`src/rtl/fifo_write_arbiter.sv`:
```
// fifo_write_arbiter
// Round-robin arbiter that grants one of NUM_REQ requesters ownership of a
// downstream fifo write port for a burst of up to MAX_BURST words. Bursts
// end on the MAX_BURST-th transfer or when the owner runs dry, and every
// burst is followed by one IDLE cycle in which the next owner is chosen.

module fifo_write_arbiter #(
  parameter int NUM_REQ          = 4,
  parameter int BITS_PER_ELEMENT = 32,
  parameter int MAX_BURST        = 4
) (
  input  logic                                i_clk,
  input  logic                                i_rst,
  input  logic [NUM_REQ-1:0]                  i_req_valid,
  input  logic [NUM_REQ*BITS_PER_ELEMENT-1:0] i_req_data,
  output logic [NUM_REQ-1:0]                  o_req_ready,
  output logic                                o_fifo_write,
  output logic [BITS_PER_ELEMENT-1:0]         o_fifo_data,
  input  logic                                i_fifo_full,
  output logic [NUM_REQ-1:0]                  o_grant,
  output logic                                o_busy
);

  localparam int IDX_W = $clog2(NUM_REQ);
  localparam int CNT_W = $clog2(MAX_BURST + 1);

  typedef enum logic {
    S_IDLE  = 1'b0,
    S_BURST = 1'b1
  } state_t;

  state_t             r_state;
  state_t             next_state;
  logic [IDX_W-1:0]   r_owner;
  logic [IDX_W-1:0]   r_last;
  logic [CNT_W-1:0]   r_count;

  logic [IDX_W-1:0]   pick_idx;
  logic               any_valid;
  logic               owner_valid;
  logic               xfer;
  logic               last_xfer;
  logic               burst_end;
  int                 cand;

  // Valid bit of the current owner, selected by compare so the index never
  // reaches past NUM_REQ when NUM_REQ is not a power of two.
  always_comb begin
    // NOTE: every signal written in a combinational block gets a default
    // first, so no path through the block leaves it unassigned (no latch).
    owner_valid = 1'b0;
    for (int k = 0; k < NUM_REQ; k++) begin
      if (r_owner == IDX_W'(k)) owner_valid = i_req_valid[k];
    end
  end

  // Round-robin pick: first valid requester at r_last+1, r_last+2, ... with
  // wrap at NUM_REQ. Offsets are scanned farthest-first so the nearest
  // valid candidate is the last one written and therefore wins.
  always_comb begin
    any_valid = 1'b0;
    pick_idx  = '0;
    cand      = 0;
    for (int off = NUM_REQ; off >= 1; off--) begin
      cand = int'(r_last) + off;
      if (cand >= NUM_REQ) cand = cand - NUM_REQ;
      for (int k = 0; k < NUM_REQ; k++) begin
        if (k == cand && i_req_valid[k]) begin
          pick_idx  = IDX_W'(k);
          any_valid = 1'b1;
        end
      end
    end
  end

  // Burst bookkeeping: a transfer needs the owner valid and room in the fifo;
  // a full-stall cycle is neither a transfer nor a burst end.
  always_comb begin
    xfer      = (r_state == S_BURST) && owner_valid && !i_fifo_full;
    last_xfer = xfer && (r_count == CNT_W'(MAX_BURST - 1));
    burst_end = (r_state == S_BURST) && (!owner_valid || last_xfer);
  end

  // State register with synchronous reset.
  always_ff @(posedge i_clk) begin
    // NOTE: sequential state uses non-blocking assignments so every register
    // samples the pre-edge values, independent of statement order.
    if (i_rst) r_state <= S_IDLE;
    else       r_state <= next_state;
  end

  // Next-state logic.
  always_comb begin
    next_state = r_state;
    unique case (r_state)
      S_IDLE:  if (any_valid) next_state = S_BURST;
      S_BURST: if (burst_end) next_state = S_IDLE;
      default: next_state = S_IDLE;
    endcase
  end

  // Owner, last-served index and burst counter.
  always_ff @(posedge i_clk) begin
    if (i_rst) begin
      r_owner <= '0;
      r_count <= '0;
      r_last  <= IDX_W'(NUM_REQ - 1);
    end else begin
      unique case (r_state)
        S_IDLE: begin
          if (any_valid) begin
            r_owner <= pick_idx;
            r_count <= '0;
          end
        end
        S_BURST: begin
          if (burst_end) r_last <= r_owner;
          if (xfer)      r_count <= r_count + CNT_W'(1);
        end
        default: ;
      endcase
    end
  end

  // Outputs: all zero in IDLE; in BURST only the owner is granted and its
  // data is steered combinationally to the fifo.
  always_comb begin
    o_grant      = '0;
    o_req_ready  = '0;
    o_fifo_write = 1'b0;
    o_fifo_data  = '0;
    o_busy       = 1'b0;
    if (r_state == S_BURST) begin
      o_busy       = 1'b1;
      o_fifo_write = xfer;
      for (int k = 0; k < NUM_REQ; k++) begin
        if (r_owner == IDX_W'(k)) begin
          o_grant[k]     = 1'b1;
          o_req_ready[k] = !i_fifo_full;
          o_fifo_data    = i_req_data[k*BITS_PER_ELEMENT +: BITS_PER_ELEMENT];
        end
      end
    end
  end

endmodule

```
`config.mk`:
```
export PLATFORM = asap7
export DESIGN_NAME = fifo_write_arbiter
export DESIGN_NICKNAME = d
export VERILOG_FILES = /design/src/rtl/fifo_write_arbiter.sv
export SDC_FILE = /design/constraint.sdc
export NUM_CORES = 1
export LEC_CHECK = 0
export ABC_AREA = 1
export BUFFER_PORTS_ARGS = -buffer_cell BUFx2_ASAP7_75t_R
export CORE_MARGIN = 2
export CORE_UTILIZATION = 40
export CORNER = BC
export CTS_CLUSTER_SIZE = 8
export DETAILED_ROUTE_END_ITERATION = 10
export GPL_TIMING_DRIVEN = 0
export PLACE_DENSITY_LB_ADDON = 0.3
export SYNTH_ARGS = -nofsm -noshare
export SYNTH_HDL_FRONTEND = slang
export SYNTH_SLANG_ARGS = --single-unit
```
`constraint.sdc`:
```
# times in ps, capacitances in fF
create_clock -name i_clk -period 282 [get_ports i_clk]
set_input_delay 56.4 -clock i_clk [delete_from_list [all_inputs] [get_ports i_clk]]
set_output_delay 56.4 -clock i_clk [all_outputs]
set_load 10 [all_outputs]
```
; Yosys cells after proc, flatten, opt, wreduce, memory -nomap -nowiden
; Cells that the tools add are included.
[word_totals]
wordCells = 129
in_bits = 135
n_memories = 0
mem_bits_ro = 0
ram_bits = 0
reg_bits = 8
output_inout_bits = 42
latch_bits = 0
[op_classes]
add_sub_neg = 9
n_reduce_logical = 31
shift = 0
n_lt_le_gt_ge = 4
bitwise = 1
eq_ne = 18
mul = 0
n_div = 0
muxes = 62
[ops]
columns = cell, n
row1 = 2-to-1 mux 32 bit, 9
row2 = "== test 3 x 32 -> 1 bit, first input constant", 8
row3 = "== test 2 x 32 -> 1 bit, first input constant", 4
row4 = zero test 32 bit, 4
row5 = 2-to-1 mux 1 bit, 33
row6 = 2-to-1 mux 2 bit, 14
row7 = logical AND 1 bit, 20
row8 = "subtractor 3 x 3 -> 4 bit, second input constant", 3
row9 = ">= comparator 3 bit, second input constant", 3
row10 = 2-to-1 mux 4 bit, 2
row11 = "adder 2 x 2 -> 3 bit, second input constant", 2
row12 = 2-to-1 mux 3 bit, 2
row13 = one-hot mux 3 bit (2 select lines), 1
row14 = AND reduction 2 bit, 3
row15 = "subtractor 4 x 3 -> 5 bit, second input constant", 1
row16 = "adder 2 x 3 -> 4 bit, second input constant", 1
row17 = "== test 2 bit, second input constant", 2
row18 = ">= comparator 4 x 3 -> 1 bit, second input constant", 1
row19 = "adder 2 x 1 -> 3 bit, second input constant", 1
row20 = "adder 3 x 1 -> 3 bit, second input constant", 1
row21 = "== test 3 x 2 -> 1 bit, second input constant", 1
row22 = "== test 2 x 1 -> 1 bit, second input constant", 1
row23 = zero test 1 bit, 2
row24 = zero test 2 bit, 1
row25 = other kinds (5), 5

; Depth between registers and ports, before layout
; Gate-level depths: netlist of the first run.
[logic_depth]
depth_word = 23
ltp_mapped = 12
mapped_depth_nobuf = 11

; Worst setup path before layout of the first run
; No wires, ideal clock.
[synth_path]
kind = register -> register
startpoint = register r_owner[1]
endpoint = register r_count[1]
stages_incl_launch_ff = 10
path_slack_ps = 58.6
path_buffers = 1
required_ps = 267.0
setup_time_ps = 15.0
arrival_time_ps = 208.3
cell_sequence = DFFHQNx1 -> BUFx2 -> AND2x2 -> NAND2x1 -> AO32x1 -> NOR2x1 -> INVx1 -> NAND2x2 -> AO21x1 -> AND2x2
[synth_between]
elab_chain_cells = 9
word_cells_on_any_way = 12
classes_between = eq/ne: 4 / mux: 4 / reduce/logical: 4
[synth_rtl]
columns = item, line
row1 = start: declaration, 34  ; logic [IDX_W-1:0] r_owner;
row2 = start signal: assignment, 112  ; r_owner <= pick_idx;
row3 = zero test 2 bit, 53  ; if (r_owner == IDX_W'(k)) owner_valid = i_req_valid[k];
row4 = 2-to-1 mux 1 bit (3 in a row), 53
row5 = 2-to-1 mux 1 bit (*), 53
row6 = logical AND 1 bit (*) (2 in a row), 79  ; xfer = (r_state == S_BURST) && owner_valid && !i_fifo_full;
row7 = != test 2 x 1 -> 1 bit (no source line) (*), -
row8 = AND reduction 2 bit (no source line) (*), -
row9 = end signal: assignment, 118  ; if (xfer) r_count <= r_count + CNT_W'(1);
row10 = end: declaration, 36  ; logic [CNT_W-1:0] r_count;
; Every way passes the cells marked *; elsewhere a longest branch is shown, timed or not.
; A chain may end at the register's enable or synchronous reset.

; Worst setup path after layout of the first run
[layout_path]
startpoint = register r_owner[0]
endpoint = output o_fifo_data[27]
[layout_between]
elab_chain_cells = 6
word_cells_on_any_way = 9
classes_between = eq/ne: 3 / mux: 5 / reduce/logical: 1
[layout_rtl]
columns = item, line
row1 = zero test 2 bit, 137  ; if (r_owner == IDX_W'(k)) begin
row2 = 2-to-1 mux 32 bit (3 in a row), 137
row3 = 2-to-1 mux 32 bit (*), 137
row4 = 2-to-1 mux 32 bit (*), 133  ; if (r_state == S_BURST) begin
row5 = end: declaration, 18  ; output logic [BITS_PER_ELEMENT-1:0] o_fifo_data,
; Marked as above.

==> results of run 1 <==
-- critical path, delay by kind of cell (launching register included) --
family | cells | cell delay, ps
AOI/OAI and AO/OA | 2 | 40
buffers and inverters | 4 | 90
DFF | 1 | 34
and+or+nand+nor | 1 | 19
-- metrics by stage --
| step | utilization (%) | instances | power, mW | area (µm²) | hold slack (ps) |
|---|---|---|---|---|---|
| 2_1_floorplan | - | 226 | 0.981 | 24.5 | 43.0 |
| 6_report | 66.6 | 460 | 1.21 | 39.2 | 40.9 |
| 5_1_grt | 66.6 | 460 | 1.25 | 39.2 | 40.1 |
| 3_3_place_gp | 66.2 | 457 | 1.18 | 38.9 | 45.2 |
| 3_5_place_dp | 66.2 | 457 | 1.19 | 38.9 | 47.1 |
| 4_1_cts | 66.6 | 460 | 1.22 | 39.1 | 40.1 |
-- layout make-up --
type | instances | area [µm²]
Timing Repair Buffer | 175 | 12.8
Fill cell | 368 | 19.6
Buffer | 20 | 1.57
Multi-Input combinational cell | 179 | 19.7
Clock buffer | 3 | 0.219
Sequential cell | 8 | 2.33
Tap cell | 56 | 1.63
Inverter | 19 | 0.919
-- sequential cells by signal, indices dropped and copies added, names as in the netlist --
register / count
r_last: 2
r_count: 3
r_state: 1
r_owner: 2
-- cells in the final DEF (no fill, tap or decap) --
cell type,count
AO32x1,1
NOR2x1,16
NAND2x1,13
AO22x1,64
BUFx6f,1
OAI21x1,6
AOI211x1,1
OR4x1,1
AO21x1,12
DFFHQNx1,8
NOR2x2,2
OA21x2,34
INVx4,1
INVx2,1
BUFx5,1
AND2x2,10
INVx1,16
INVx3,1
AOI21x1,8
BUFx2,196
AND3x1,8
NAND2x2,2
OR3x1,1
-- final timing paths --
check                         end  slack [ps]
setup reg to reg       r_count[2]          56
hold reg to reg        r_count[2]          48
setup / recovery  o_fifo_data[27]          10
hold / removal            r_state          41
-- power by group --
group / switching (mW) / internal (mW)
Sequential: 0.0140 / 0.0691
Combinational: 0.686 / 0.415
Clock: 0.0150 / 0.0143
Total: 0.715 / 0.498
-- cells by family (layout without fill, tap and decap cells) --
| family | Yosys count | after routing |
|---|---|---|
| AND/OR/NAND/NOR | 53 | 53 |
| AO/OA/AOI/OAI | 126 | 126 |
| flip-flops | 8 | 8 |
| buffers and inverters | 39 | 217 |
-- synth_stat cells (2+ instances only) --
cell      instances
AO22x1           64
NOR2x1           16
AO21x1           12
BUFx2            18
AND3x1            8
INVx1            17
NOR2x2            2
DFFHQNx1          8
AOI21x1           8
OA21x2           34
AND2x2           10
NAND2x1          13
OAI21x1           6
NAND2x2           2
-- repair_timing --
action | in CTS | in global routing
resized for setup | 0 | 1
endpoints found under the setup margin | 0 | 29
hold endpoints to repair | 0 | 0
-- layer usage --
| layer | track usage, % | up-vias | wire (µm) |
|---|---|---|---|
| M7 | 0 | - | 0 |
| M5 | 6.23 | 0 | 132 |
| M4 | 4.85 | 103 | 197 |
| M3 | 16.2 | 301 | 448 |
| M1 | - | 1199 | - |
| M6 | 0 | 0 | 0 |
| M2 | 17.8 | 1453 | 337 |
==> impl_results.md, run 1 <==
* Drt wl/cell at 2.43 µm
* Synth Register Bits at 8
* Ordered list of cells on the worst path: BUFx2 > INVx1 > NOR2x1 > BUFx2 > AO22x1 > OA21x2 > BUFx2
* # hold bufs at CTS at 0
* Final net count at 541
* Critical path capture point type: output pin
* IO Port Bufs at 175
* # rows at 28
* Worst hold start: i_rst
* Yosys top cell area share at 34.2%
* VDD IR max at 5.55 mV
* Pin slew with the least headroom to its limit at 57.1 ps
* Via count at 3056
* Clk_skew at 1.60 ps
* Simple-Gate Fraction of Synth Area at 19.9%
* Distinct cell type count after synthesis at 22
* CTS root buffer: BUFx2
* Final wirelength at 1120 µm
* Unrepaired setup endpoints after global routing: false
* Setup_tns at 0 ps
* Period utilisation layout at 96.4%
* Critical path launch point type: flop
* Max-capacitance violation count at 0
* Ys Warns at 1
* CTS tree: done
* Max Root-Sink Buffers at 2
* Place WS at 39.0 ps
* Ranking of synthesized cells by area: AO22x1 34%, OA21x2 14%, DFFHQNx1 9.5%
* Asr flop ratio synth at 0%
* Sequential share of the synthesized area at 9.51%
* Diode count at 0
* Width of the die at 11.8 µm
* Syn nets at 361
* Initial Util at 41.7%
* Die area at 140 µm²
* Worst Hold Depth at 2
* Kind of critical path: flop to output pin
* Routed vias/inst at 6.64
* Core Region at 58.8 µm²
* Compound-gate portion of the synthesized area at 60.5%
* Number of global-route vias before repair at 2861
* Cell Pwr Density at 31000 mW/mm²
* Grt ovf at 0
* Die height at 11.8 µm
* CTS H-tree lvls at 1
* Leading area contributor after synthesis: AO22x1
* TritonRoute pass-1 iters at 2
* Slew margin rel. at 82.2%
* Final worst-path setup slack at 10.2 ps
* Largest net degree at the start of global routing at 11
* Main synth FF type: DFFHQNx1
* Leak Pwr at 22.3 nW
* WP data required at 226 ps
* Worst skew pair latency at 28 ps
* DP HPWL at 994 µm
* Crit path launch: r_owner[0]
* Num ports at 177
* Area share of fa/ha/maj cells after synthesis at 0%
* Clock sink total at 8
* Share of cells above drive strength 1 at 61.6%
* Syn avg cell area at 0.109 µm²
* CP Max Fanout at 10
* Max Slew Vio Count at 0
* F_max at 3680 MHz
* Mapped Area at 24.5 µm²
* First-pass GRT wire length at 1600 µm
* Worst EP arrival at 215 ps
* Clock transition at path regs at 12 ps
* Critical Path Max Stage Delay at 34 ps
* XOR/XNOR Fraction of Synth Area at 0%
* DRC violations left at 0
* Combinational family with the most area after synthesis: compound AO/OA/AOI/OAI gates
* Initial DRC count at 53
* GPL Wtd Cong at 0.586
* Cells after synthesis at 226
* Final setup vio count at 0
* Worst flop-to-flop path startpoint: r_last[1]
* Outcome: finished clean
* Critical-path top delay cell: DFFHQNx1
* Tmin final at 272 ps
* All-Layer GR Usage at 9.10%
* Hold WC Path Type: primary input to flop
* TritonCTS buffer count at 3
* Most frequent CP cell: BUFx2
* Reg2reg path depth at 11
* Area delta synth->final at 59.6%
* Final-report hold violation count at 0
* Final ANT Viol Nets at 0
* Setup Fix Bufs, Post-CTS at 0
(Power assumes the default switching activity.)
==> inputs of run 2 (changes only) <==
--- a/config.mk
+++ b/config.mk
@@ -14,6 +14,8 @@
 export DETAILED_ROUTE_END_ITERATION = 10
 export GPL_TIMING_DRIVEN = 0
 export PLACE_DENSITY_LB_ADDON = 0.3
+export RECOVER_POWER = 25
+export REMOVE_ABC_BUFFERS = 1
 export SYNTH_ARGS = -nofsm -noshare
 export SYNTH_HDL_FRONTEND = slang
 export SYNTH_SLANG_ARGS = --single-unit
==> run 2 against run 1 <==
Largest cell class unchanged; register-to-register slack worse by 18 ps; global-route usage grew 0.61 points; routed wire length up 6.4%; setup slack got worse by 2.0 ps; total power grew 0.19%; via count grew 2.3%; clock power hardly changed; die area did not move; utilization down 1.2 points; final cell count fell by 3.0%; critical path depth is 2 lower; largest power group unchanged.
==> impl_results.md, run 2 (same netlist as run 1, synthesis figures left out) <==
* Outcome: finished clean
* Critical-path top delay cell: DFFHQNx2
* Initial Util at 41.7% (unchanged)
* Final-report hold violation count at 0 (unchanged)
* Max Root-Sink Buffers at 2 (unchanged)
* Clock sink total at 8 (unchanged)
* Critical Path Max Stage Delay at 63 ps (+29 ps)
* Number of global-route vias before repair at 2805 (-2.0%)
* CTS tree: done
* Share of cells above drive strength 1 at 61.8% (+0.16 points)
* # hold bufs at CTS at 0 (unchanged)
* Final worst-path setup slack at 8.18 ps (-2.03 ps)
* Grt ovf at 0 (unchanged)
* Most common cell after layout, fill and taps aside: BUFx2
* CP delay by family, top: flip-flops
* F_max at 3650 MHz (-0.74%)
* Setup_tns at 0 ps (unchanged)
* Diode count at 0 (unchanged)
* Tmin final at 274 ps (+2.03 ps)
* Critical path capture point type: output pin
* Hold WC Path Type: primary input to flop
* Place WS at -3.58 ps (-42.6 ps)
* First-pass GRT wire length at 1700 µm (+6.2%)
* Cell Pwr Density at 31600 mW/mm² (+2.0%)
* WL M4 at 244 µm (+24%)
* Die height at 11.8 µm (unchanged)
* Period utilisation layout at 97.1% (+0.72 points)
* Slew margin rel. at 64.1% (-18 points)
* Clock transition at path regs at 12 ps (about the same)
* Worst hold start: i_rst
* CP Max Fanout at 17 (+7)
* Final setup vio count at 0 (unchanged)
* IO Port Bufs at 176 (+0.57%)
* DP Cell Count at 438 (-4.2%)
* Max FFs per register at 3 (unchanged)
* Crit path buf inv count at 2 (-2)
* Area taken by multi-input logic gates at 20.2 µm² (+2.4%)
* Most frequent cells in the layout: 178 x BUFx2, 64 x AO22x1, 34 x OA21x2
* VDD IR max at 7.74 mV (+40%)
* CTS H-tree lvls at 1 (unchanged)
* DP HPWL at 981 µm (-1.4%)
* Cell area after layout at 38.5 µm² (-1.8%)
* WP data required at 226 ps (about the same)
* Top Layer Used: M5
* Area delta synth->final at 56.7%
* Comb pwr share at 88.6% (-2.1 points)
* Worst reg2reg setup slack at 39 ps (-18 ps)
* Max-capacitance violation count at 0 (unchanged)
* TritonRoute pass-1 iters at 3 (+1)
* NetSw at 731 µW (+2.3%)
* Num ports at 177 (unchanged)
* Worst Hold Depth at 2 (unchanged)
* Drt wl/cell at 2.67 µm (+9.8%)
* Final wirelength at 1190 µm (+6.4%)
* Initial DRC count at 72 (+36%)
* Width of the die at 11.8 µm (unchanged)
* Switching share of power at 60.2% (+1.2 points)
* M2 wire length at 348 µm (+3.3%)
* CTS root buffer: BUFx2
* Register area at 2.36 µm² (+1.2%)
* Worst skew pair latency at 28 ps (about the same)
* Ordered list of cells on the worst path: INVx2 > NOR2x2 > AO22x1 > OA21x2 > BUFx2
* # rows at 28 (unchanged)
* Routed vias/inst at 7.01 (+5.5%)
* Layout Cells excl Fill at 446 (-3.0%)
* Crit Reg-Reg Endpoint: r_count[2]
* TritonCTS buffer count at 3 (unchanged)
* Worst Hold End: r_state
* Core Region at 58.8 µm² (unchanged)
* Via count at 3127 (+2.3%)
* Power share of the clock group at 2.4% (about the same)
* Worst flop-to-flop path startpoint: r_last[0]
* Final ANT Viol Nets at 0 (unchanged)
* Final Power at 1.22 mW (+0.19%)
* Largest registers: r_count x3, r_last x2, r_owner x2
* Kind of critical path: flop to output pin
* Util after Layout at 65.4% (-1.2 points)
* Int Pwr at 484 µW (-2.9%)
* Clk_skew at 1.17 ps (-0.432 ps)
* Reg2reg path depth at 10 (-1)
* Area after DPL at 37.4 µm² (-3.9%)
* Pin slew with the least headroom to its limit at 115 ps (+57.8 ps)
* Reg power frac at 9.0% (+2.2 points)
* WL M3 at 496 µm (+11%)
* Unrepaired setup endpoints after global routing: false
* Max Slew Vio Count at 0 (unchanged)
* Worst EP arrival at 217 ps (+2 ps)
* Largest net degree at the start of global routing at 39 (+28)
* Die area at 140 µm² (unchanged)
* Critical path launch point type: flop
* All-Layer GR Usage at 9.72% (+0.61 points)
* WHS at 43.4 ps (+2.54 ps)
* DRC violations left at 0 (unchanged)
* Leak Pwr at 21.9 nW (-1.8%)
* GPL Wtd Cong at 0.581 (-0.90%)
* Final net count at 527 (-2.6%)
* Largest reg by FF count: r_count
* Fillers at 338 (-8.2%)
[run 2: metal layers]
layer	up-vias	track usage, %
M3	307	18.5
M4	94	6.24
M5	0	4.30
M7	-	0
M1	1173	-
M2	1553	18.7
M6	0	0
[run 2: what timing repair did]
item	CTS	global route
setup buffers	0	3
pin swaps	0	2
setup endpoints to repair	39	7
cloned	2	0
gates resized for setup	10	2
[run 2: worst reg2reg max path, stage by stage (launching register included)]
cell and delay, ps:
DFFHQNx1 59, NAND2x1 38, NOR2x1 24, NOR2x2 13, NAND2x1 7, OR3x1 25
OAI21x1 25, NAND2x2 13, AOI21x1 14, NAND2x1 10, NAND2x1 8
[run 2: layout make-up]
class                   count  share of cell area (%)
inverters                  19                    2.46
flip-flops and latches      8                    6.14
repair buffers            179                    34.1
clock buffers               3                   0.569
well taps                  56                    4.25
multi-input cells         181                    52.5
[run 2: how the worst max path moves through the flow]
stage / start / end / slack [ps] / cells past startpoint
after floorplan: r_owner[1] / r_count[1] / 14 / 7
after global placement: r_owner[1] / o_fifo_data[14] / -1 / 5
after detailed placement: r_owner[1] / o_fifo_data[29] / -4 / 5
after CTS: r_owner[0] / o_fifo_write / 2 / 5
after global routing: r_owner[0] / o_fifo_data[22] / 4 / 5
final: r_owner[0] / o_fifo_data[22] / 8 / 5
[run 2: power by group through the flow]
stage          combinational (mW)  sequential (mW)  clock (mW)
6_report                     1.08            0.110      0.0293
5_1_grt                      1.11            0.111      0.0315
4_1_cts                      1.06            0.116      0.0293
3_5_place_dp                 1.05            0.104           0
3_3_place_gp                 1.05            0.104           0
2_1_floorplan               0.838            0.101           0
==> inputs of run 3 (changes only) <==
--- a/config.mk
+++ b/config.mk
@@ -16,6 +16,7 @@
 export PLACE_DENSITY_LB_ADDON = 0.3
 export RECOVER_POWER = 25
 export REMOVE_ABC_BUFFERS = 1
+export SETUP_SLACK_MARGIN = 30.0
 export SYNTH_ARGS = -nofsm -noshare
 export SYNTH_HDL_FRONTEND = slang
 export SYNTH_SLANG_ARGS = --single-unit
==> run 3 against run 2 <==
Via count increased by 4.2%; sequential share of layout area decreased by 0.38 points; fmax increased by 5.3%; hold slack improved by 0.42 ps; register-to-register slack about the same; highest routed layer unchanged.
==> impl_results.md, run 3 (same netlist as run 1, synthesis figures left out) <==
* Diode count at 0 (unchanged)
* Cell Pwr Density at 33000 mW/mm² (+4.4%)
* Final setup vio count at 0 (unchanged)
* Most frequent cells in the layout: 162 x BUFx2, 64 x AO22x1, 34 x OA21x2
* WL M3 at 555 µm (+12%)
* Critical-path top delay cell: DFFHQNx2
* Leak Pwr at 24.2 nW (+11%)
* Drt wl/cell at 2.81 µm (+5.3%)
* Max FFs per register at 3 (unchanged)
* Die area at 140 µm² (unchanged)
* Max Root-Sink Buffers at 2 (unchanged)
* IO Port Bufs at 176 (unchanged)
* Via count at 3258 (+4.2%)
* CTS root buffer: BUFx2
* Crit path buf inv count at 3 (+1)
* Setup_tns at 0 ps (unchanged)
* Reg2reg path depth at 10 (unchanged)
* Critical path capture point type: output pin
* Share of cells above drive strength 1 at 62.5% (+0.74 points)
* Outcome: finished clean
* TritonRoute pass-1 iters at 2 (-1)
* Tmin final at 260 ps (-13.8 ps)
* Unrepaired setup endpoints after global routing: true
* Final-report hold violation count at 0 (unchanged)
* First-pass GRT wire length at 1780 µm (+4.8%)
* Ordered list of cells on the worst path: BUFx6f > BUFx6f > NOR2x1 > AO22x1 > OA21x2 > BUFx2
* Period utilisation layout at 92.2% (-4.9 points)
* M2 wire length at 376 µm (+8.0%)
* F_max at 3850 MHz (+5.3%)
* Width of the die at 11.8 µm (unchanged)
* Critical path launch point type: flop
* DRC violations left at 0 (unchanged)
* Num ports at 177 (unchanged)
* Routed vias/inst at 7.10 (+1.2%)
* Die height at 11.8 µm (unchanged)
* Largest registers: r_count x3, r_last x2, r_owner x2
* Clock transition at path regs at 12 ps (about the same)
* WP depth at 6 (+1)
* Cell area after layout at 40.7 µm² (+5.9%)
* Final ANT Viol Nets at 0 (unchanged)
* Clock sink total at 8 (unchanged)
* Worst Hold Depth at 2 (unchanged)
* Clk_skew at 1.26 ps (+0.0886 ps)
* Area after DPL at 37.4 µm² (unchanged)
* Final Power at 1.34 mW (+11%)
* Max-capacitance violation count at 0 (unchanged)
* VDD IR max at 7.38 mV (-4.7%)
* Largest net degree at the start of global routing at 39 (unchanged)
* Largest reg by FF count: r_count
* GPL Wtd Cong at 0.581 (unchanged)
* Initial DRC count at 56 (-22%)
* Hold WC Path Type: primary input to flop
* Area delta synth->final at 66.0%
* Fillers at 321 (-5.0%)
* Pin slew with the least headroom to its limit at 115 ps (+0.325 ps)
* Final net count at 540 (+2.5%)
* Most frequent CP cell: BUFx6f
* Worst EP arrival at 204 ps (-14 ps)
* Max Slew Vio Count at 0 (unchanged)
* Core Region at 58.8 µm² (unchanged)
* CTS H-tree lvls at 1 (unchanged)
* DP HPWL at 981 µm (unchanged)
* Register area at 2.35 µm² (-0.62%)
* Most common cell after layout, fill and taps aside: BUFx2
* # hold bufs at CTS at 0 (unchanged)
* Slew margin rel. at 64.0% (-0.10 points)
* All-Layer GR Usage at 10.3% (+0.54 points)
* CTS tree: done
* Area taken by multi-input logic gates at 21.3 µm² (+5.6%)
* CP Max Fanout at 8 (-9)
* Worst skew pair latency at 28 ps (about the same)
* Number of global-route vias before repair at 2923 (+4.2%)
* Kind of critical path: flop to output pin
* Critical Path Max Stage Delay at 48 ps (-16 ps)
* Grt ovf at 0 (unchanged)
* # rows at 28 (unchanged)
* Final wirelength at 1290 µm (+8.3%)
* CP delay by family, top: buffers and inverters
* WL M4 at 253 µm (+3.7%)
* TritonCTS buffer count at 3 (unchanged)
* WP data required at 226 ps (about the same)
* Initial Util at 41.7% (unchanged)
-- run 3: layer usage --
metal  share of wire (%)  global-route usage (%)
M2                    29                    19.5
M3                    43                    20.1
M4                    20                    6.24
M5                   7.9                    4.36
M6                     0                       0
M7                     0                       0
-- run 3: final cells by class --
| class | count | area share (%) |
|---|---|---|
| multi-input combinational | 189 | 52.4 |
| inverter | 19 | 2.36 |
| tap | 56 | 4.01 |
| clock buffer | 3 | 0.537 |
| timing repair buffer | 184 | 35.0 |
| sequential | 8 | 5.76 |
-- run 3: metrics by stage --
stage / setup slack (ps) / hold slack (ps) / utilization [%] / std cells
6_report: 22.0 / 43.9 / 69.3 / 459
3_5_place_dp: -3.58 / 45.3 / 63.7 / 438
2_1_floorplan: 13.6 / 43.0 / - / 206
3_3_place_gp: -1.44 / 45.5 / 63.7 / 438
5_1_grt: 17.0 / 43.4 / 69.3 / 459
4_1_cts: 27.3 / 43.4 / 67.8 / 455
-- run 3: timing repair --
action / CTS / global route
setup endpoints to repair: 43 / 36
gates resized for setup: 24 / 25
cloned: 7 / 3
pin swaps: 1 / 2
setup buffers: 7 / 1
-- run 3: path summary, 6_finish.rpt --
path / end / startpoint / slack, ps
worst max-delay path: o_fifo_data[6] / r_owner[1] / 22
worst min-delay path: r_state / i_rst / 44
worst max register to register: r_count[2] / r_last[0] / 38
worst min register to register: r_count[0] / r_count[0] / 48
-- run 3: where the power goes --
part           internal, mW  leakage [nW]  switching [mW]  total (mW)
combinational         0.468          22.8           0.748        1.22
clock                0.0143         0.130          0.0152      0.0295
sequential           0.0701          1.28          0.0288      0.0990
